File: src/rtl/alu_op_sequencer_if.sv
// ---------------------------------------------------------------------------
// alu_op_sequencer_if : operand/opcode/result bus between sequencer and ALU
// Revision: 1.0
// ---------------------------------------------------------------------------
`default_nettype none

interface alu_op_sequencer_if #(
  parameter int WIDTH = 4
);
  logic [WIDTH-1:0] alu_a;
  logic [WIDTH-1:0] alu_b;
  logic [3:0]       alu_opcode;
  logic [WIDTH-1:0] alu_result;
  logic [3:0]       alu_flags;

  modport master (
    output alu_a, alu_b, alu_opcode,
    input  alu_result, alu_flags
  );

  modport slave (
    input  alu_a, alu_b, alu_opcode,
    output alu_result, alu_flags
  );
endinterface

`default_nettype wire

File: src/rtl/alu_op_sequencer.sv
// ---------------------------------------------------------------------------
// alu_op_sequencer : debounced push-button entry of A, B, opcode; ALU capture
// Revision: 1.0
// ---------------------------------------------------------------------------
`default_nettype none

module alu_op_sequencer #(
  parameter int WIDTH           = 4,
  parameter int DEBOUNCE_CYCLES = 16,
  parameter int SETTLE_CYCLES   = 1
) (
  input  logic                  clk,
  input  logic                  rst_n,
  input  logic [WIDTH-1:0]      sw_data,
  input  logic                  btn_next_n,
  input  logic                  btn_clear_n,
  alu_op_sequencer_if.master    alu,
  output logic [WIDTH-1:0]      result_q,
  output logic [3:0]            flags_q,
  output logic [2:0]            state_o,
  output logic                  busy,
  output logic                  done
);

  localparam int DB_W = $clog2(DEBOUNCE_CYCLES + 1);
  localparam int ST_W = $clog2(SETTLE_CYCLES + 1);

  typedef enum logic [2:0] {
    S_LOAD_A  = 3'd0,
    S_LOAD_B  = 3'd1,
    S_LOAD_OP = 3'd2,
    S_EXEC    = 3'd3,
    S_SHOW    = 3'd4
  } state_e;

  logic [1:0] btn_raw_n;
  logic [1:0] press_evt;
  logic       next_evt;
  logic       clear_evt;

  assign btn_raw_n = {btn_clear_n, btn_next_n};
  assign next_evt  = press_evt[0];
  assign clear_evt = press_evt[1];

  // Bit 0 is "next", bit 1 is "clear"; both keys share one debounce structure.
  for (genvar k = 0; k < 2; k++) begin : g_btn
    logic            sync1_q;
    logic            sync2_q;
    logic            level_q;
    logic            level_d;
    logic            evt_q;
    logic            evt_d;
    logic [DB_W-1:0] cnt_q;
    logic [DB_W-1:0] cnt_d;

    always_comb begin
      level_d = level_q;
      cnt_d   = '0;
      if (sync2_q != level_q) begin
        if (cnt_q == DB_W'(DEBOUNCE_CYCLES - 1)) begin
          level_d = sync2_q;
        end else begin
          cnt_d = cnt_q + 1'b1;
        end
      end
      evt_d = level_q & ~level_d;
    end

    always_ff @(posedge clk or negedge rst_n) begin
      if (!rst_n) begin
        sync1_q <= 1'b1;
        sync2_q <= 1'b1;
        level_q <= 1'b1;
        cnt_q   <= '0;
        evt_q   <= 1'b0;
      end else begin
        sync1_q <= btn_raw_n[k];
        sync2_q <= sync1_q;
        level_q <= level_d;
        cnt_q   <= cnt_d;
        evt_q   <= evt_d;
      end
    end

    assign press_evt[k] = evt_q;
  end

  logic [3:0] sw_opcode;

  if (WIDTH >= 4) begin : g_op_direct
    assign sw_opcode = sw_data[3:0];
  end else begin : g_op_extend
    assign sw_opcode = {{(4 - WIDTH){1'b0}}, sw_data};
  end

  state_e           state_q,      state_d;
  logic [ST_W-1:0]  settle_q,     settle_d;
  logic [WIDTH-1:0] alu_a_q,      alu_a_d;
  logic [WIDTH-1:0] alu_b_q,      alu_b_d;
  logic [3:0]       alu_opcode_q, alu_opcode_d;
  logic [WIDTH-1:0] result_d;
  logic [3:0]       flags_d;
  logic             done_q,       done_d;

  always_comb begin
    state_d      = state_q;
    settle_d     = settle_q;
    alu_a_d      = alu_a_q;
    alu_b_d      = alu_b_q;
    alu_opcode_d = alu_opcode_q;
    result_d     = result_q;
    flags_d      = flags_q;
    done_d       = 1'b0;

    // Clear outranks everything, including a capture due in this same cycle.
    if (clear_evt) begin
      state_d      = S_LOAD_A;
      settle_d     = '0;
      alu_a_d      = '0;
      alu_b_d      = '0;
      alu_opcode_d = '0;
      result_d     = '0;
      flags_d      = '0;
    end else begin
      case (state_q)
        S_LOAD_A: if (next_evt) begin
          alu_a_d = sw_data;
          state_d = S_LOAD_B;
        end
        S_LOAD_B: if (next_evt) begin
          alu_b_d = sw_data;
          state_d = S_LOAD_OP;
        end
        S_LOAD_OP: if (next_evt) begin
          alu_opcode_d = sw_opcode;
          settle_d     = ST_W'(SETTLE_CYCLES);
          state_d      = S_EXEC;
        end
        S_EXEC: begin
          if (settle_q == ST_W'(1)) begin
            result_d = alu.alu_result;
            flags_d  = alu.alu_flags;
            done_d   = 1'b1;
            state_d  = S_SHOW;
          end else begin
            settle_d = settle_q - 1'b1;
          end
        end
        S_SHOW: if (next_evt) begin
          state_d = S_LOAD_A;
        end
        default: state_d = S_LOAD_A;
      endcase
    end
  end

  always_ff @(posedge clk or negedge rst_n) begin
    if (!rst_n) begin
      state_q      <= S_LOAD_A;
      settle_q     <= '0;
      alu_a_q      <= '0;
      alu_b_q      <= '0;
      alu_opcode_q <= '0;
      result_q     <= '0;
      flags_q      <= '0;
      done_q       <= 1'b0;
    end else begin
      state_q      <= state_d;
      settle_q     <= settle_d;
      alu_a_q      <= alu_a_d;
      alu_b_q      <= alu_b_d;
      alu_opcode_q <= alu_opcode_d;
      result_q     <= result_d;
      flags_q      <= flags_d;
      done_q       <= done_d;
    end
  end

  assign alu.alu_a      = alu_a_q;
  assign alu.alu_b      = alu_b_q;
  assign alu.alu_opcode = alu_opcode_q;
  assign state_o        = state_q;
  assign busy           = (state_q == S_EXEC);
  assign done           = done_q;

endmodule

`default_nettype wire

File: src/flat_wrapper.sv
// flat-port wrapper written by rule: the top's interface ports become plain ports
module alu_op_sequencer_flat 
#(
  parameter int WIDTH           = 4,
  parameter int DEBOUNCE_CYCLES = 16,
  parameter int SETTLE_CYCLES   = 1
)
  (clk, rst_n, sw_data, btn_next_n, btn_clear_n, result_q, flags_q, state_o, busy, done, alu_alu_a, alu_alu_b, alu_alu_opcode, alu_alu_result, alu_alu_flags);
  alu_op_sequencer_if #(.WIDTH(WIDTH)) alu_i ();
  input  logic clk;
  input  logic rst_n;
  input  logic [WIDTH-1:0] sw_data;
  input  logic btn_next_n;
  input  logic btn_clear_n;
  output logic [WIDTH-1:0] result_q;
  output logic [3:0] flags_q;
  output logic [2:0] state_o;
  output logic busy;
  output logic done;
  output wire logic [$bits(alu_i.alu_a)-1:0] alu_alu_a;
  output wire logic [$bits(alu_i.alu_b)-1:0] alu_alu_b;
  output wire logic [$bits(alu_i.alu_opcode)-1:0] alu_alu_opcode;
  input wire logic [$bits(alu_i.alu_result)-1:0] alu_alu_result;
  input wire logic [$bits(alu_i.alu_flags)-1:0] alu_alu_flags;
  assign alu_alu_a = alu_i.alu_a;
  assign alu_alu_b = alu_i.alu_b;
  assign alu_alu_opcode = alu_i.alu_opcode;
  assign alu_i.alu_result = alu_alu_result;
  assign alu_i.alu_flags = alu_alu_flags;
  alu_op_sequencer #(.WIDTH(WIDTH), .DEBOUNCE_CYCLES(DEBOUNCE_CYCLES), .SETTLE_CYCLES(SETTLE_CYCLES)) u_core (.clk(clk), .rst_n(rst_n), .sw_data(sw_data), .btn_next_n(btn_next_n), .btn_clear_n(btn_clear_n), .alu(alu_i), .result_q(result_q), .flags_q(flags_q), .state_o(state_o), .busy(busy), .done(done));
endmodule
File: config.mk
export PLATFORM = asap7
export DESIGN_NAME = alu_op_sequencer_flat
export DESIGN_NICKNAME = d
export VERILOG_FILES = /design/src/rtl/alu_op_sequencer_if.sv /design/src/rtl/alu_op_sequencer.sv /design/src/flat_wrapper.sv
export SDC_FILE = /design/constraint.sdc
export NUM_CORES = 1
export LEC_CHECK = 0
export BUFFER_PORTS_ARGS = -buffer_cell BUFx2_ASAP7_75t_R
export CAP_MARGIN = 20
export CORE_UTILIZATION = 55
export CORNER = BC
export CTS_CLUSTER_SIZE = 30
export DETAILED_ROUTE_END_ITERATION = 6
export PLACE_DENSITY = 0.78
export SYNTH_ARGS = -nofsm -noshare
export SYNTH_HDL_FRONTEND = slang
export SYNTH_SLANG_ARGS = --single-unit
File: constraint.sdc
# times in ps, capacitances in fF
create_clock -name clk -period 190 [get_ports clk]
set_input_delay 19 -clock clk [delete_from_list [all_inputs] [get_ports clk]]
set_output_delay 19 -clock clk [all_outputs]
set_load 3 [all_outputs]
File: asap7_excerpts/config.mk
# From asap7/config.mk (excerpt)
# The design's config.mk overrides what is set with ?=.
export DONT_USE_CELLS          = *x1p*_ASAP7* *xp*_ASAP7*
export DONT_USE_CELLS          += SDF* ICG*
export MIN_ROUTING_LAYER       ?= M2
export MIN_CLK_ROUTING_LAYER   ?= M4
export MAX_ROUTING_LAYER       ?= M7
File: asap7_excerpts/tech.lef
# From asap7/lef/asap7_tech_1x_201209.lef (excerpt)
LAYER M2
  TYPE ROUTING ;
  DIRECTION HORIZONTAL ;
  WIDTH 0.018 ;
  PITCH 0.045 0.036 ;
END M2
LAYER M3
  TYPE ROUTING ;
  DIRECTION VERTICAL ;
  PITCH 0.036 ;
  WIDTH 0.018 ;
END M3
LAYER M4
  TYPE ROUTING ;
  DIRECTION HORIZONTAL ;
  PITCH 0.048 ;
  WIDTH 0.024 ;
END M4
LAYER M5
  TYPE ROUTING ;
  DIRECTION VERTICAL ;
  PITCH 0.048 ;
  WIDTH 0.024 ;
END M5
LAYER M6
  TYPE ROUTING ;
  DIRECTION HORIZONTAL ;
  PITCH 0.064 ;
  WIDTH 0.032 ;
END M6
LAYER M7
  TYPE ROUTING ;
  DIRECTION VERTICAL ;
  PITCH 0.064 ;
  WIDTH 0.032 ;
  TYPE ROUTING ;
  DIRECTION VERTICAL ;
END M7
# From asap7/lef/asap7sc7p5t_28_R_1x_220121a.lef (excerpt)
SITE asap7sc7p5t
  CLASS CORE ;
  SIZE 0.054 BY 0.270 ;
END asap7sc7p5t
File: asap7_excerpts/setRC.tcl
# From asap7/setRC.tcl (excerpt)
# Resistance in kohm and capacitance in fF, per um of wire. Final timing uses extracted values instead.
set_layer_rc -layer M2 -resistance 4.62311E-02 -capacitance 1.84542E-01
set_layer_rc -layer M3 -resistance 3.63251E-02 -capacitance 1.53955E-01
set_layer_rc -layer M4 -resistance 2.03083E-02 -capacitance 1.89434E-01
set_layer_rc -layer M5 -resistance 1.93005E-02 -capacitance 1.71593E-01
set_layer_rc -layer M6 -resistance 1.18619E-02 -capacitance 1.76146E-01
set_layer_rc -layer M7 -resistance 1.25311E-02 -capacitance 1.47030E-01
set_wire_rc -signal -resistance 3.23151E-02 -capacitance 1.73323E-01
set_wire_rc -clock -resistance 5.13971E-02 -capacitance 1.44549E-01
File: asap7_excerpts/cells.lib
/* An excerpt, not the whole library; the values are those that the flow read. Cells: for some kinds
   of gate, the type with the most total area after synthesis of the first run. Some cells of the
   worst setup path after layout of the first run are included. Delay tables are given for some arcs
   of that path. The other tables are samples, cut to their first index points. All files have the
   units and conditions of the first. Other cells, attributes and tables are omitted. */
/* asap7/lib/NLDM/asap7sc7p5t_INVBUF_RVT_FF_nldm_220122.lib.gz */
library (asap7sc7p5t_INVBUF_RVT_FF_nldm_211120) {
  delay_model : table_lookup;
  capacitive_load_unit (1,ff);
  leakage_power_unit : "1pW";
  time_unit : "1ps";
  voltage_unit : "1V";
  nom_temperature : 0;
  nom_voltage : 0.77;
  operating_conditions (PVT_0P77V_0C) {
    process : 1;
    temperature : 0;
    voltage : 0.77;
  }
  lu_table_template (delay_template_7x7_x1) {
    variable_1 : input_net_transition;
    variable_2 : total_output_net_capacitance;
  }
  cell (INVx1_ASAP7_75t_R) {
    area : 0.04374;
    leakage_power () {
      value : 32.6162;
    }
    pin (Y) {
      direction : output;
      function : "!A";
      max_capacitance : 46.08;
    }
    pin (A) {
      direction : input;
      capacitance : 0.683716;
      rise_capacitance : 0.683678;
      fall_capacitance : 0.683716;
    }
  }
  cell (INVx5_ASAP7_75t_R) {
    area : 0.10206;
    pin (Y) {
      direction : output;
      function : "!A";
      max_capacitance : 184.32;
      timing () {
        related_pin : "A";
        timing_sense : negative_unate;
        timing_type : combinational;
        cell_rise (delay_template_7x7_x1) {
          index_1 ("5, 10, 20, 40, 80, 160, 320");
          index_2 ("2.88, 5.76, 11.52, 23.04, 46.08, 92.16, 184.32");
          values ( \
            "4.66341, 6.25112, 9.39835, 15.57, 27.9205, 52.5381, 101.83", \
            "5.95016, 7.91316, 11.0604, 17.2807, 29.599, 54.2044, 103.497", \
            "7.76345, 10.3755, 14.3689, 20.7439, 32.9083, 57.5818, 106.967", \
            "10.2751, 13.7184, 19.1328, 27.262, 40.0194, 64.739, 113.874", \
            "13.8298, 18.3732, 25.7223, 36.6503, 53.0296, 78.6271, 127.775", \
            "19.0546, 25.2255, 34.7286, 49.5907, 71.4266, 104.524, 155.611", \
            "26.9671, 35.004, 47.7473, 67.4815, 96.847, 141.231, 207.627" \
          );
        }
      }
    }
    pin (A) {
      direction : input;
      capacitance : 3.22842;
      rise_capacitance : 3.22842;
      fall_capacitance : 3.22213;
    }
  }
}
/* asap7/lib/NLDM/asap7sc7p5t_OA_RVT_FF_nldm_211120.lib.gz */
library (asap7sc7p5t_OA_RVT_FF_nldm_211120) {
  power_lut_template (power_template_7x7_x1) {
    variable_1 : input_transition_time;
    variable_2 : total_output_net_capacitance;
  }
  cell (OA211x2_ASAP7_75t_R) {
    area : 0.11664;
    leakage_power () {
      value : 109.87;
    }
    pin (Y) {
      direction : output;
      function : "(A1 * B * C) + (A2 * B * C)";
      max_capacitance : 92.16;
      internal_power () {
        related_pin : "C";
        when : "(!A1 * A2 * B)";
        rise_power (power_template_7x7_x1) {
          index_1 ("5, 10, 20");
          index_2 ("1.44, 2.88, 5.76");
          values ( \
            "0.241871, 0.248194, 0.257926", \
            "0.239628, 0.245737, 0.255553", \
            "0.236844, 0.242005, 0.245015" \
          );
        }
      }
    }
    pin (A1) {
      direction : input;
      capacitance : 0.541166;
      rise_capacitance : 0.536639;
      fall_capacitance : 0.541166;
    }
    pin (A2) {
      direction : input;
      capacitance : 0.570419;
      rise_capacitance : 0.570067;
      fall_capacitance : 0.570419;
    }
    pin (B) {
      direction : input;
      capacitance : 0.437017;
      rise_capacitance : 0.437017;
      fall_capacitance : 0.430291;
    }
    pin (C) {
      direction : input;
      capacitance : 0.447261;
      rise_capacitance : 0.447261;
      fall_capacitance : 0.439142;
    }
  }
}
/* asap7/lib/NLDM/asap7sc7p5t_SIMPLE_RVT_FF_nldm_211120.lib.gz */
library (asap7sc7p5t_SIMPLE_RVT_FF_nldm_250407) {
  cell (NAND2x1_ASAP7_75t_R) {
    area : 0.08748;
    cell_leakage_power : 73.0228;
    leakage_power () {
      value : 73.0228;
    }
    pin (Y) {
      direction : output;
      function : "(!A) + (!B)";
      max_capacitance : 46.08;
    }
    pin (A) {
      direction : input;
      capacitance : 1.07898;
      rise_capacitance : 1.07898;
      fall_capacitance : 1.04531;
    }
    pin (B) {
      direction : input;
      capacitance : 1.08055;
      rise_capacitance : 1.07894;
      fall_capacitance : 1.08055;
    }
  }
}
/* asap7/lib/NLDM/asap7sc7p5t_SEQ_RVT_FF_nldm_220123.lib */
library (asap7sc7p5t_SEQ_RVT_FF_nldm_220123) {
  lu_table_template (delay_template_7x7) {
    variable_1 : input_net_transition;
    variable_2 : total_output_net_capacitance;
  }
  power_lut_template (passive_power_template_7x1) {
    variable_1 : input_transition_time;
  }
  cell (DFFASRHQNx1_ASAP7_75t_R) {
    area : 0.37908;
    leakage_power () {
      value : 190.671;
    }
    pin (QN) {
      direction : output;
      function : "IQN";
      max_capacitance : 46.08;
      timing () {
        related_pin : "CLK";
        timing_sense : non_unate;
        timing_type : rising_edge;
        cell_fall (delay_template_7x7) {
          index_1 ("5, 10, 20, 40, 80, 160, 320");
          index_2 ("0.72, 1.44, 2.88, 5.76, 11.52, 23.04, 46.08");
          values ( \
            "36.5224, 40.4407, 46.7566, 56.3899, 71.9257, 99.6584, 153.253", \
            "38.0546, 41.9779, 48.2945, 57.9249, 73.4601, 101.169, 154.744", \
            "40.8568, 44.7739, 51.0991, 60.73, 76.2625, 103.966, 157.508", \
            "45.0069, 48.9207, 55.2367, 64.8754, 80.4174, 108.155, 161.747", \
            "50.5199, 54.4289, 60.7485, 70.3828, 85.9414, 113.695, 167.257", \
            "57.7569, 61.6462, 67.9493, 77.5765, 93.1119, 120.851, 174.49", \
            "66.8251, 70.6945, 76.9778, 86.5942, 102.135, 129.85, 183.41" \
          );
        }
      }
    }
    pin (CLK) {
      direction : input;
      capacitance : 0.503152;
      rise_capacitance : 0.503152;
      fall_capacitance : 0.502958;
      internal_power () {
        when : "(!D * !RESETN * !SETN * !QN)";
        rise_power (passive_power_template_7x1) {
          index_1 ("5, 10, 20");
          values ( \
            "0.3345, 0.32966, 0.324972" \
          );
        }
      }
    }
    pin (D) {
      direction : input;
      capacitance : 0.623429;
      rise_capacitance : 0.623429;
      fall_capacitance : 0.620511;
    }
    pin (RESETN) {
      direction : input;
      capacitance : 0.802909;
      rise_capacitance : 0.802909;
      fall_capacitance : 0.800303;
    }
    pin (SETN) {
      direction : input;
      capacitance : 1.16446;
      rise_capacitance : 1.16211;
      fall_capacitance : 1.16446;
    }
    ff (IQN,IQNN) {
      clear : "!SETN";
      clocked_on : "CLK";
      next_state : "!D";
      preset : "!RESETN";
    }
  }
}
# Word-level counts from Yosys, hierarchy flattened
# Cells that the tools add are included.
[word_totals]
ff_bits = 43
in_bits = 16
wordCells = 87
output_inout_bits = 25
[op_classes]
n_eq_ne = 13
n_mux = 35
addsub = 3
n_bitwise = 4
n_reduce_logical = 14
[op_table]
columns = ["op", "n"]
rows = [
  ["$mux W4", 13],
  ["$mux W5", 4],
  ["$mux W3", 6],
  ["$ne A3 B1 Y1 const B", 5],
  ["$pmux W3 S5", 1],
  ["$reduce_bool A2 Y1", 6],
  ["$add A5 B1 Y5 const B", 2],
  ["$eq A5 B4 Y1 const B", 2],
  ["$mux W1", 10],
  ["$reduce_and A2 Y1", 5],
  ["$eq A3 B2 Y1 const B", 2],
  ["$reduce_and A5 Y1", 1],
  ["$eq A3 B1 Y1 const B", 1],
  ["$eq A3 B3 Y1 const B", 1],
  ["$logic_not A3 Y1", 1],
  ["$reduce_bool A3 Y1", 1],
  ["$and A1 B1 Y1", 2],
  ["$ne A1 B1 Y1", 2],
  ["$not A1 Y1", 2],
  ["$pmux W1 S2", 1],
  ["$sub A1 B1 Y1 const B", 1],
]

# Longest topological paths before layout
# Gate-level depths: netlist of the first run.
[depth]
depth_word = 5
mapped_depth = 5
ltp_nobuf = 4

# Worst setup path after synthesis of the first run
# OpenSTA, ideal clock, no wires.
[synth_path]
path_kind = "reg2reg"
startpoint = "register u_core.state_q[1], in the netlist u_core.state_o[1]"
endpoint = "register u_core.flags_q[0]"
period_less_slack_ps = 157.6
setup_time_ps = 14.7
setup_slack_ps = 32.4
arrival_ps = 142.9
stages_incl_launch_ff = 5
path_cell_list = "DFFASRHQNx1 INVx5 AND4x2 AND2x4 AO22x2"
[synth_via]
elab_chain_len = 3
[synth_rtl]
columns = ["element", "line_no", "source"]
rows = [
  ["from (decl)", "alu_op_sequencer.sv:96", "state_e state_q, state_d;"],
  ["from (signal assigned)", "alu_op_sequencer.sv:168", "state_q <= state_d;"],
  ["$eq A3 B2 Y1", "alu_op_sequencer.sv:125", "case (state_q)"],
  ["$reduce_bool A2 Y1 (no source line)", "--", ""],
  ["$reduce_and A2 Y1 (no source line)", "--", ""],
  ["to (signal assigned)", "alu_op_sequencer.sv:174", "flags_q <= flags_d;"],
  ["to (decl)", "alu_op_sequencer.sv:19", "output logic [3:0] flags_q,"],
]
# No other way between the ends.
# A chain may end at the register's enable or synchronous reset.

# Worst setup path in the final report of the first run
[layout_path]
startpoint = "register u_core.state_q[1], in the netlist u_core.state_o[1]"
endpoint = "output busy"
[layout_via]
elab_chain_len = 1
[layout_rtl]
columns = ["element", "line_no", "source"]
rows = [
  ["$eq A3 B2 Y1", "alu_op_sequencer.sv:183", "assign busy = (state_q == S_EXEC);"],
  ["to (decl)", "flat_wrapper.sv:18", "output logic busy;"],
]
# No other way between the ends.

# Cells and area after synthesis of the first run, for the excerpt's cell types
[synth_cell_usage]
columns = ["cell_type", "n", "area_um2"]
rows = [
  ["DFFASRHQNx1", 43, 16.300],
  ["OA211x2", 13, 1.516],
  ["INVx1", 30, 1.312],
  ["NAND2x1", 15, 1.312],
  ["INVx5", 1, 0.102],
  ["other types (20)", 63, 6.503],
  ["all cells", 165, 27.046],
]

# Worst setup path after layout of the first run, arc by arc
# With extracted wires. A load is pins plus wire; the timer also models wire resistance, so a delay can differ from the table's value at that load.
[layout_path_start]
path_kind = "reg2out"
launch_clk_at_ps = 40.1
[layout_arcs]
columns = ["cell_type", "pins", "edge_in_out", "input_wire_delay_ps", "input_transition_ps", "load_fF", "cell_delay_ps"]
rows = [
  ["DFFASRHQNx1", "CLK to QN", "rise to fall", 0.0, 28.3, 7.10, 65.9],
  ["INVx5", "A to Y", "fall to rise", 0.4, 48.5, 4.03, 12.4],
  ["AND3x1", "A to Y", "rise to rise", 0.2, 15.3, 0.59, 18.2],
  ["BUFx2", "A to Y", "rise to rise", 0.0, 8.9, 3.17, 16.6],
]
[layout_capture]
arrival_ps = 154.1
required_time_ps = 171.0
setup_slack_ps = 16.9

==> flow_metrics.tcl, run 1 <==
set metrics [dict create \
    num_rows 25 \
    p_leak_nw 16.5 \
    stdcell_count 328 \
    dp_hpwl_um 338 \
    synth_cell_types 25 \
    insertedDiodeCount 0 \
    dr.pass1.iters 2 \
    worst_pin_slew_ps 117 \
    max_freq_mhz 5780 \
    synthCells 165 \
    synth_area_per_cell_um2 0.164 \
    gp_congestion 0.537 \
    rsz0062_at_grt "false" \
    clk_pin_slew_ps 28 \
    overflow 0 \
    start_kind "flip-flop" \
    final_max_slew_viol_count 0 \
    synth_top_area_cell "DFFASRHQNx1" \
    vias 1871 \
    yosysMostFrequentCell "DFFASRHQNx1" \
    netlist_area_um2 27.0 \
    postCtsResizedCells 0 \
    worstHoldPathType "input pin to flip-flop" \
    ys_warn_count 1 \
    slew_headroom_pct 63.6 \
    ios 41 \
    wl_m3_um 243 \
    place_inst 295 \
    clock_sink_count 43 \
    yosys.area.top_type_share_pct 60.3 \
    critPathCaptureType "output port" \
    cts_buffer_depth 2 \
    drtIter0Drc 29 \
    dieArea_um2 81.2 \
    port_buffers 40 \
    multi_input_area_um2 8.84 \
    utilization_pct 75.9 \
    async_reset_ff_share_pct 100 \
    start_util_pct 57.5 \
    die_h_um 9.01 \
    htreeDepth 2 \
    routed_wl_um 473 \
    drive_gt1_share_pct 42.8 \
    tns_ps 0 \
    drc_errors 0 \
    finalNetCount 293 \
    grt_pass1_vias 1754 \
    cap_violations 0 \
    tritoncts "done" \
    vias_per_cell 5.70 \
    status "finished clean" \
    synth-main-ff-cell "DFFASRHQNx1" \
    vdd_drop_max_v 0.00373 \
    cts_made_buffers 5 \
    powerDensity_nw_per_um2 12500 \
    grt_max_degree 32 \
    finalCritPeriodShare_pct 91.1 \
    grt_pass1_wl_um 742 \
    critPathRequiredTime_ps 171 \
    core_um2 47.0 \
    placed_cell_area_um2 33.1 \
    die_x_um 9.01 \
    seq_area_um2 16.3 \
    setup_viol 0 \
    period_minus_slack_ps 173 \
    path_max_fanout 6 \
    ys_seq_elements 43 \
    synth_commonest_cells "DFFASRHQNx1, INVx1, NAND2x1, OA211x2, AND3x1" \
    clk_root_buffer_cell "BUFx2" \
    arrival_ps 154 \
    path_class "flip-flop to output port" \
    m4_length_um 44 \
    clkLatencyLatePin_ps 40 \
    wl_per_cell_um 1.44 \
    synth.area.top_cells "DFFASRHQNx1, OA211x2, INVx1, NAND2x1, AO22x2" \
    fin_skew_ps 4.71 \
    fin_area_um2 35.7 \
    grt_use_total_pct 7.46 \
    area_delta_synth_final_pct 32.0 \
    yosysSeqAreaShare_pct 60.3 \
    wl_m2_um 160 \
    ant_nets 0 \
    fillers 252 \
    finalHoldViolCount 0 \
]
-- flip-flops by register name (all words and copies together) (netlist names) --
register               flops
u_core.clear_evt           1
u_core.g_btn.sync2_q       2
u_core.alu.alu_opcode      4
u_core.alu.alu_b           4
u_core.settle_q            1
u_core.alu.alu_a           4
u_core.result_q            4
u_core.g_btn.sync1_q       2
u_core.g_btn.cnt_q        10
u_core.g_btn.level_q       2
u_core.flags_q             4
u_core.g_btn.evt_q         1
u_core.state_o             3
u_core.done                1
-- where the power goes --
group / total [mW] / switching, mW / internal, mW
Combinational: 0.0476 / 0.0243 / 0.0233
Sequential: 0.209 / 0.00569 / 0.203
Clock: 0.191 / 0.107 / 0.0844
-- final timing paths --
kind	from	end	slack, ps	depth (start not counted)
max	u_core.state_o[1]$_DFFE_PN0P_	busy	17	3
min	alu_alu_flags[1]	u_core.flags_q[1]$_DFFE_PN0P_	3	3
max reg2reg	u_core.state_o[0]$_DFFE_PN0P_	u_core.alu.alu_opcode[2]$_DFFE_PN0P_	20	4
min reg2reg	u_core.g_btn[1].sync1_q$_DFF_PN1_	u_core.g_btn[1].sync2_q$_DFF_PN1_	32	1
max in group asynchronous	rst_n	u_core.alu.alu_opcode[0]$_DFFE_PN0P_	121	3
min in group asynchronous	rst_n	u_core.g_btn[1].cnt_q[2]$_DFF_PN0_	5	2
-- metrics by stage --
step                total power, mW  worst slack (ps)  hold WS (ps)
floorplan                     0.234              32.4         -6.79
global placement              0.251              27.9          20.1
detailed placement            0.251              27.4          20.1
CTS                           0.446              16.4         0.424
global route                  0.461              12.6         0.762
finish                        0.447              16.9          2.58
-- worst max-delay path, cell delays in order (launching register included) --
cell	delay, ps
DFFASRHQNx1	66
INVx5	12
AND3x1	18
BUFx2	17
-- cell usage in the layout, fill, tap and decap left out, types with 2 or more instances in the layout --
| cell type | netlist | final |
|---|---|---|
| AO22x2 | 8 | 8 |
| OR2x2 | 2 | 2 |
| DFFASRHQNx1 | 43 | 43 |
| NAND2x1 | 15 | 15 |
| XOR2x2 | 4 | 4 |
| INVx1 | 30 | 30 |
| BUFx2 | 3 | 72 |
| BUFx3 | 1 | 2 |
| NOR2x1 | 4 | 4 |
| TIEHIx1 | 1 | 43 |
| AO21x1 | 3 | 3 |
| AND2x2 | 6 | 6 |
| AND4x1 | 3 | 3 |
| OAI21x1 | 2 | 2 |
| AND3x1 | 10 | 10 |
| OR3x1 | 5 | 5 |
| OA21x2 | 4 | 4 |
| AND4x2 | 2 | 2 |
| OA211x2 | 13 | 13 |
-- layer usage --
metal / vias up / track usage, % / part of all wire [%]
M1: 715 / - / -
M2: 1006 / 15.1 / 34
M3: 111 / 15.6 / 51
M4: 39 / 2.81 / 9.3
M5: 0 / 3.05 / 5.3
M6: 0 / 0 / 0
M7: - / 0 / 0
-- final cells by class --
type | count | share of cell area (%)
Inverter | 33 | 4.37
Timing Repair Buffer | 67 | 13.8
Clock buffer | 8 | 2.08
Tap cell | 50 | 4.08
Sequential cell | 43 | 45.7
Multi-Input combinational cell | 84 | 24.8
Tie cell | 43 | 5.27
-- kinds of logic after synthesis --
logic type,after synthesis,synth area share (%)
buffers and inverters,37,6.90
flip-flops,43,60.3
other,1,0.162
XOR/XNOR,4,2.37
AND/OR/NAND/NOR,50,17.0
AO/OA/AOI/OAI,30,13.3
-- timing repair --
item	4_1_cts	5_1_grt
hold buffers	19	6
setup endpoints to repair	0	0
setup buffers	0	0
endpoints found under the hold margin	45	6
(Power assumes the default switching activity.)
==> inputs of run 2 (changes only) <==
Settings changed: SETUP_SLACK_MARGIN set to 50.0.
==> run 2 against run 1 <==
  * Combinational power is 17% higher
  * Register-to-register slack improved by 12 ps
  * Cell count rose by 5.2%
  * Critical path depth unchanged
  * Count of clock-buffer cells in the layout stayed put
  * Hold slack worse by 0.25 ps
  * Cell area is 5.1% higher
  * Via count grew 4.2%
  * Power is 0.37% higher
  * First-iteration DRC count unchanged
  * Sequential cell count unchanged
  * Clock power decreased by 2%
  * Critical endpoint unchanged
  * Largest cell class unchanged
==> flow_metrics.tcl, run 2 (same netlist as run 1, synthesis figures left out) <==
set metrics [dict create \
    setup_viol 0 \
    timing.hold.ws_ps 2.33 \
    final_common_cell "BUFx2" \
    routed_wl_um 501 \
    critPathTopFamily "flip-flops" \
    top_register "u_core.g_btn.cnt_q" \
    m4_length_um 60 \
    clk_root_buffer_cell "BUFx2" \
    vdd_drop_max_v 0.00426 \
    drc_errors 0 \
    drive_gt1_share_pct 47.8 \
    clkLatencyLatePin_ps 39 \
    period_minus_slack_ps 166 \
    path_max_fanout 5 \
    fin_skew_ps 3.88 \
    area_delta_synth_final_pct 38.8 \
    grt_use_total_pct 7.97 \
    stdcell_count 345 \
    dieArea_um2 81.2 \
    vias 1950 \
    r2r_cells 4 \
    final_max_slew_viol_count 0 \
    wl_m3_um 255 \
    start_util_pct 57.5 \
    worstHoldStart "alu_alu_result[0]" \
    rrSetupSlack_ps 32 \
    final_cell_mix "BUFx2, DFFASRHQNx1, TIEHIx1, INVx1, BUFx3" \
    cp-startpoint "u_core.state_o[1]$_DFFE_PN0P_" \
    dr.pass1.iters 2 \
    clock_sink_count 43 \
    post-place-ws_ps 27.7 \
    tritoncts "done" \
    p_total_uw 449 \
    wl_per_cell_um 1.45 \
    r2r-end "u_core.result_q[2]$_DFFE_PN0P_" \
    hold-path-endpoint "u_core.result_q[0]$_DFFE_PN0P_" \
    worstPathCellList "INVx5 -> AND3x1 -> BUFx3" \
    num_rows 25 \
    critPathCaptureType "output port" \
    grt_pass1_wl_um 803 \
    grt_max_degree 33 \
    cts_buffer_depth 2 \
    critPathRequiredTime_ps 171 \
    finalWorstSetupSlack_ps 24.0 \
    clk_pin_slew_ps 26 \
    wl_m2_um 159 \
    grt_pass1_vias 1874 \
    placed_cell_area_um2 33.1 \
    finalCritPeriodShare_pct 87.4 \
    max_freq_mhz 6020 \
    drtIter0Drc 29 \
    vias_per_cell 5.65 \
    cap_violations 0 \
    p_leak_nw 19.4 \
    worst_path_largest_cell_delay_ps 62 \
    ios 41 \
    finalNetCount 310 \
    slew_headroom_pct 63.8 \
    hold_depth 3 \
    core_um2 47.0 \
    powerDensity_nw_per_um2 12000 \
    htreeDepth 2 \
    insertedDiodeCount 0 \
    dp_hpwl_um 341 \
    r2r_start "u_core.state_o[1]$_DFFE_PN0P_" \
    overflow 0 \
    start_kind "flip-flop" \
    ant_nets 0 \
    worstHoldPathType "input pin to flip-flop" \
    tns_ps 0 \
    worst_pin_slew_ps 116 \
    critPathSlowestCell "DFFASRHQNx1" \
    largest_register_ffs 10 \
    place_inst 295 \
    cts_made_buffers 5 \
    path_class "flip-flop to output port" \
    cp_num_buf_inv 2 \
    port_buffers 40 \
    fillers 209 \
    status "finished clean" \
    rsz0062_at_grt "true" \
    utilization_pct 79.8 \
    arrival_ps 147 \
    finalHoldViolCount 0 \
    die_x_um 9.01 \
    gp_congestion 0.538 \
    fin_area_um2 37.5 \
    die_h_um 9.01 \
]
[run 2: routing by layer]
metal	vias up	global-route usage (%)	share of wire, %
M4	36	2.71	12
M5	0	3.11	5.2
M6	0	0	0
M2	1021	16.8	32
M1	750	-	-
M7	-	0	0
M3	143	16.5	51
[run 2: where the power goes]
| part | internal [mW] | total (mW) | switching (mW) |
|---|---|---|---|
| Sequential | 0.203 | 0.206 | 0.00344 |
| Clock | 0.0844 | 0.187 | 0.103 |
| Combinational | 0.0276 | 0.0555 | 0.0279 |
[run 2: final cells by class]
type                    instances  area (um^2)  share of cell area (%)
multi-input cells              85         9.05                    24.1
clock buffers                   8        0.744                    1.98
repair buffers                 83         6.50                    17.3
tie cells                      43         1.88                    5.01
flip-flops and latches         43         16.3                    43.4
well taps                      50         1.46                    3.89
inverters                      33         1.59                    4.23
[run 2: worst max-delay path by stage]
| stage | to | slack [ps] | cells past startpoint |
|---|---|---|---|
| CTS | busy | 24 | 3 |
| detailed placement | u_core.alu.alu_opcode[1]$_DFFE_PN0P_ | 28 | 4 |
| global route | busy | 19 | 3 |
| finish | busy | 24 | 3 |
| global placement | u_core.alu.alu_opcode[0]$_DFFE_PN0P_ | 30 | 4 |
| floorplan | u_core.alu.alu_opcode[0]$_DFFE_PN0P_ | 34 | 5 |
[run 2: timing repair]
item | in CTS | in global routing
setup endpoints to repair | 27 | 29
setup buffers | 12 | 5
resized for setup | 13 | 0
cloned | 1 | 0
hold buffers | 19 | 5
pin swaps | 5 | 3
hold endpoints to repair | 46 | 5
[run 2: worst register-to-register path: cells and delay by family, from the launching register on]
family / cells / stage delay, ps
compound gates: 1 / 18
flops: 1 / 62
simple gates: 2 / 54
buf+inv: 1 / 12
==> inputs of run 3 (changes only) <==
Settings changed: CORE_UTILIZATION 55 to 57, CTS_BUF_LIST set to BUFx2_ASAP7_75t_R, PLACE_DENSITY 0.78 to 0.81.
==> run 3 against run 2 <==
  * Sequential power about the same
  * Non-clock buffer count increased by 2
  * Cell area increased by 0.78%
  * Core utilization increased by 1.9 points
  * Wire length increased by 5.4%
  * Via count increased by 1.9%
  * Critical path depth increased by 2
  * Register-to-register slack got worse by 6 ps
  * Critical path type is now flip-flop to flip-flop
==> flow_metrics.tcl, run 3 (same netlist as run 1, synthesis figures left out) <==
set metrics [dict create \
    status "finished clean" \
    vdd_drop_max_v 0.00344 \
    place_inst 295 \
    utilization_pct 81.7 \
    grt_use_total_pct 7.98 \
    ant_nets 0 \
    dieArea_um2 79.0 \
    switching_share_pct 33.5 \
    area_delta_synth_final_pct 39.8 \
    die_h_um 8.89 \
    drive_gt1_share_pct 48.1 \
    power.switching_uw 139 \
    worst_path_largest_cell_delay_ps 57 \
    final_cell_mix "BUFx2, DFFASRHQNx1, TIEHIx1, INVx1, BUFx3" \
    clkPwrFrac_pct 36.9 \
    worstHoldPathType "input pin to flip-flop" \
    die_x_um 8.89 \
    final_common_cell "BUFx2" \
    cts_made_buffers 5 \
    tritoncts "done" \
    r2r_start "u_core.state_o[2]$_DFFE_PN0P_" \
    hold-path-endpoint "u_core.result_q[2]$_DFFE_PN0P_" \
    finalCritPeriodShare_pct 86.3 \
    setup_viol 0 \
    vias 1987 \
    r2r_cells 5 \
    stdcell_count 347 \
    clock_sink_count 43 \
    rrSetupSlack_ps 26 \
    port_buffers 40 \
    post-place-ws_ps 26.4 \
    vias_per_cell 5.73 \
    fin_skew_ps 4.12 \
    finalHoldViolCount 0 \
    ios 41 \
    critPathSlowestCell "DFFASRHQNx1" \
    worstHoldStart "alu_alu_result[2]" \
    top_register "u_core.g_btn.cnt_q" \
    grt_max_degree 31 \
    drtIter0Drc 31 \
    hold_depth 3 \
    cp-startpoint "u_core.state_o[2]$_DFFE_PN0P_" \
    largest_register_ffs 10 \
    cts_buffer_depth 2 \
    path_class "flip-flop to flip-flop" \
    crit_top_cell "NAND2x1" \
    clk_pin_slew_ps 29 \
    p_comb_share_pct 13.5 \
    critPathRequiredTime_ps 217 \
    wl_per_cell_um 1.52 \
    worst_pin_slew_ps 105 \
    routed_wl_um 528 \
    critPathCaptureType "flip-flop" \
    tns_ps 0 \
    p_total_uw 416 \
    drc_errors 0 \
    start_util_pct 58.4 \
    r2r-end "u_core.alu.alu_a[0]$_DFFE_PN0P_" \
    slew_headroom_pct 67.2 \
    final_max_slew_viol_count 0 \
    worstPathCellList "BUFx3 -> NAND2x1 -> OR3x2 -> NAND2x1 -> OA211x2" \
    finalWorstSetupSlack_ps 26.0 \
    grt_pass1_vias 1847 \
    max_freq_mhz 6100 \
    finalNetCount 312 \
    powerDensity_nw_per_um2 11000 \
    clk_root_buffer_cell "BUFx2" \
    htreeDepth 2 \
    arrival_ps 191 \
    p_leak_nw 20.0 \
    pwr-share-seq_pct 49.6 \
    dr.pass1.iters 3 \
    num_rows 25 \
    grt_pass1_wl_um 805 \
    period_minus_slack_ps 164 \
    intPower_uw 277 \
    dp_hpwl_um 330 \
    gp_congestion 0.528 \
    core_um2 46.3 \
    overflow 0 \
    rsz0062_at_grt "true" \
    start_kind "flip-flop" \
    fillers 189 \
    path_max_fanout 8 \
    clkLatencyLatePin_ps 40 \
    cap_violations 0 \
    insertedDiodeCount 0 \
]
run 3: cell types whose count changed in the layout (fill, tap and decap cells not counted), sizes merged:
cell,previous run,this run
INV,33,35
run 3: layout make-up:
class                           instances  area, um^2  share of cell area, %
Sequential cell                        43        16.3                   43.1
Multi-Input combinational cell         85        9.05                   23.9
Timing Repair Buffer                   85        7.01                   18.5
Tie cell                               43        1.88                   4.97
Inverter                               33        1.56                   4.12
Tap cell                               50        1.46                   3.86
Clock buffer                            6       0.437                   1.16
Clock inverter                          2       0.117                  0.308
run 3: repair_timing:
item / in CTS / in global routing
endpoints found under the setup margin: 29 / 30
hold endpoints to repair: 45 / 6
cloned: 1 / 0
setup buffers: 15 / 3
hold buffers: 19 / 6
pin swaps: 6 / 5
gates resized for setup: 15 / 7
run 3: critical path: cells and delay by family (launching register included):
| family | cells | cell delay, ps |
|---|---|---|
| buffers and inverters | 1 | 20 |
| AND/OR/NAND/NOR | 3 | 53 |
| AO/OA/AOI/OAI | 1 | 21 |
| flip-flops | 1 | 57 |
run 3: how the worst max path moves through the flow:
stage	to	cells after the start
3_5_place_dp	u_core.alu.alu_opcode[0]$_DFFE_PN0P_	4
4_1_cts	u_core.result_q[1]$_DFFE_PN0P_	4
5_1_grt	busy	3
6_report	u_core.alu.alu_a[0]$_DFFE_PN0P_	5
2_1_floorplan	u_core.alu.alu_opcode[0]$_DFFE_PN0P_	5
3_3_place_gp	u_core.alu.alu_opcode[1]$_DFFE_PN0P_	4
run 3: metrics by stage:
| stage | hold WS (ps) | instance area [um^2] |
|---|---|---|
| after floorplan | -6.79 | 28.9 |
| after global placement | 20.1 | 33.1 |
| after detailed placement | 20.1 | 33.1 |
| after CTS | 0.953 | 36.9 |
| after global routing | -0.104 | 37.8 |
| final | 0.788 | 37.8 |
run 3: power groups by stage:
stage	combinational [mW]	sequential (mW)	clock [mW]
after detailed placement	0.0355	0.215	0
after global routing	0.0587	0.207	0.163
after CTS	0.0522	0.206	0.154
after global placement	0.0352	0.215	0
final	0.0560	0.206	0.154
after floorplan	0.0197	0.215	0
run 3: metal layers:
| layer | share of wire (%) | wire length [um] | vias up | track usage (%) |
|---|---|---|---|---|
| M7 | 0 | 0 | - | 0 |
| M5 | 4.7 | 25 | 0 | 2.44 |
| M6 | 0 | 0 | 0 | 0 |
| M4 | 9.1 | 48 | 31 | 2.85 |
| M2 | 33 | 176 | 1084 | 16.6 |
| M3 | 53 | 278 | 118 | 17.0 |
| M1 | - | - | 754 | - |
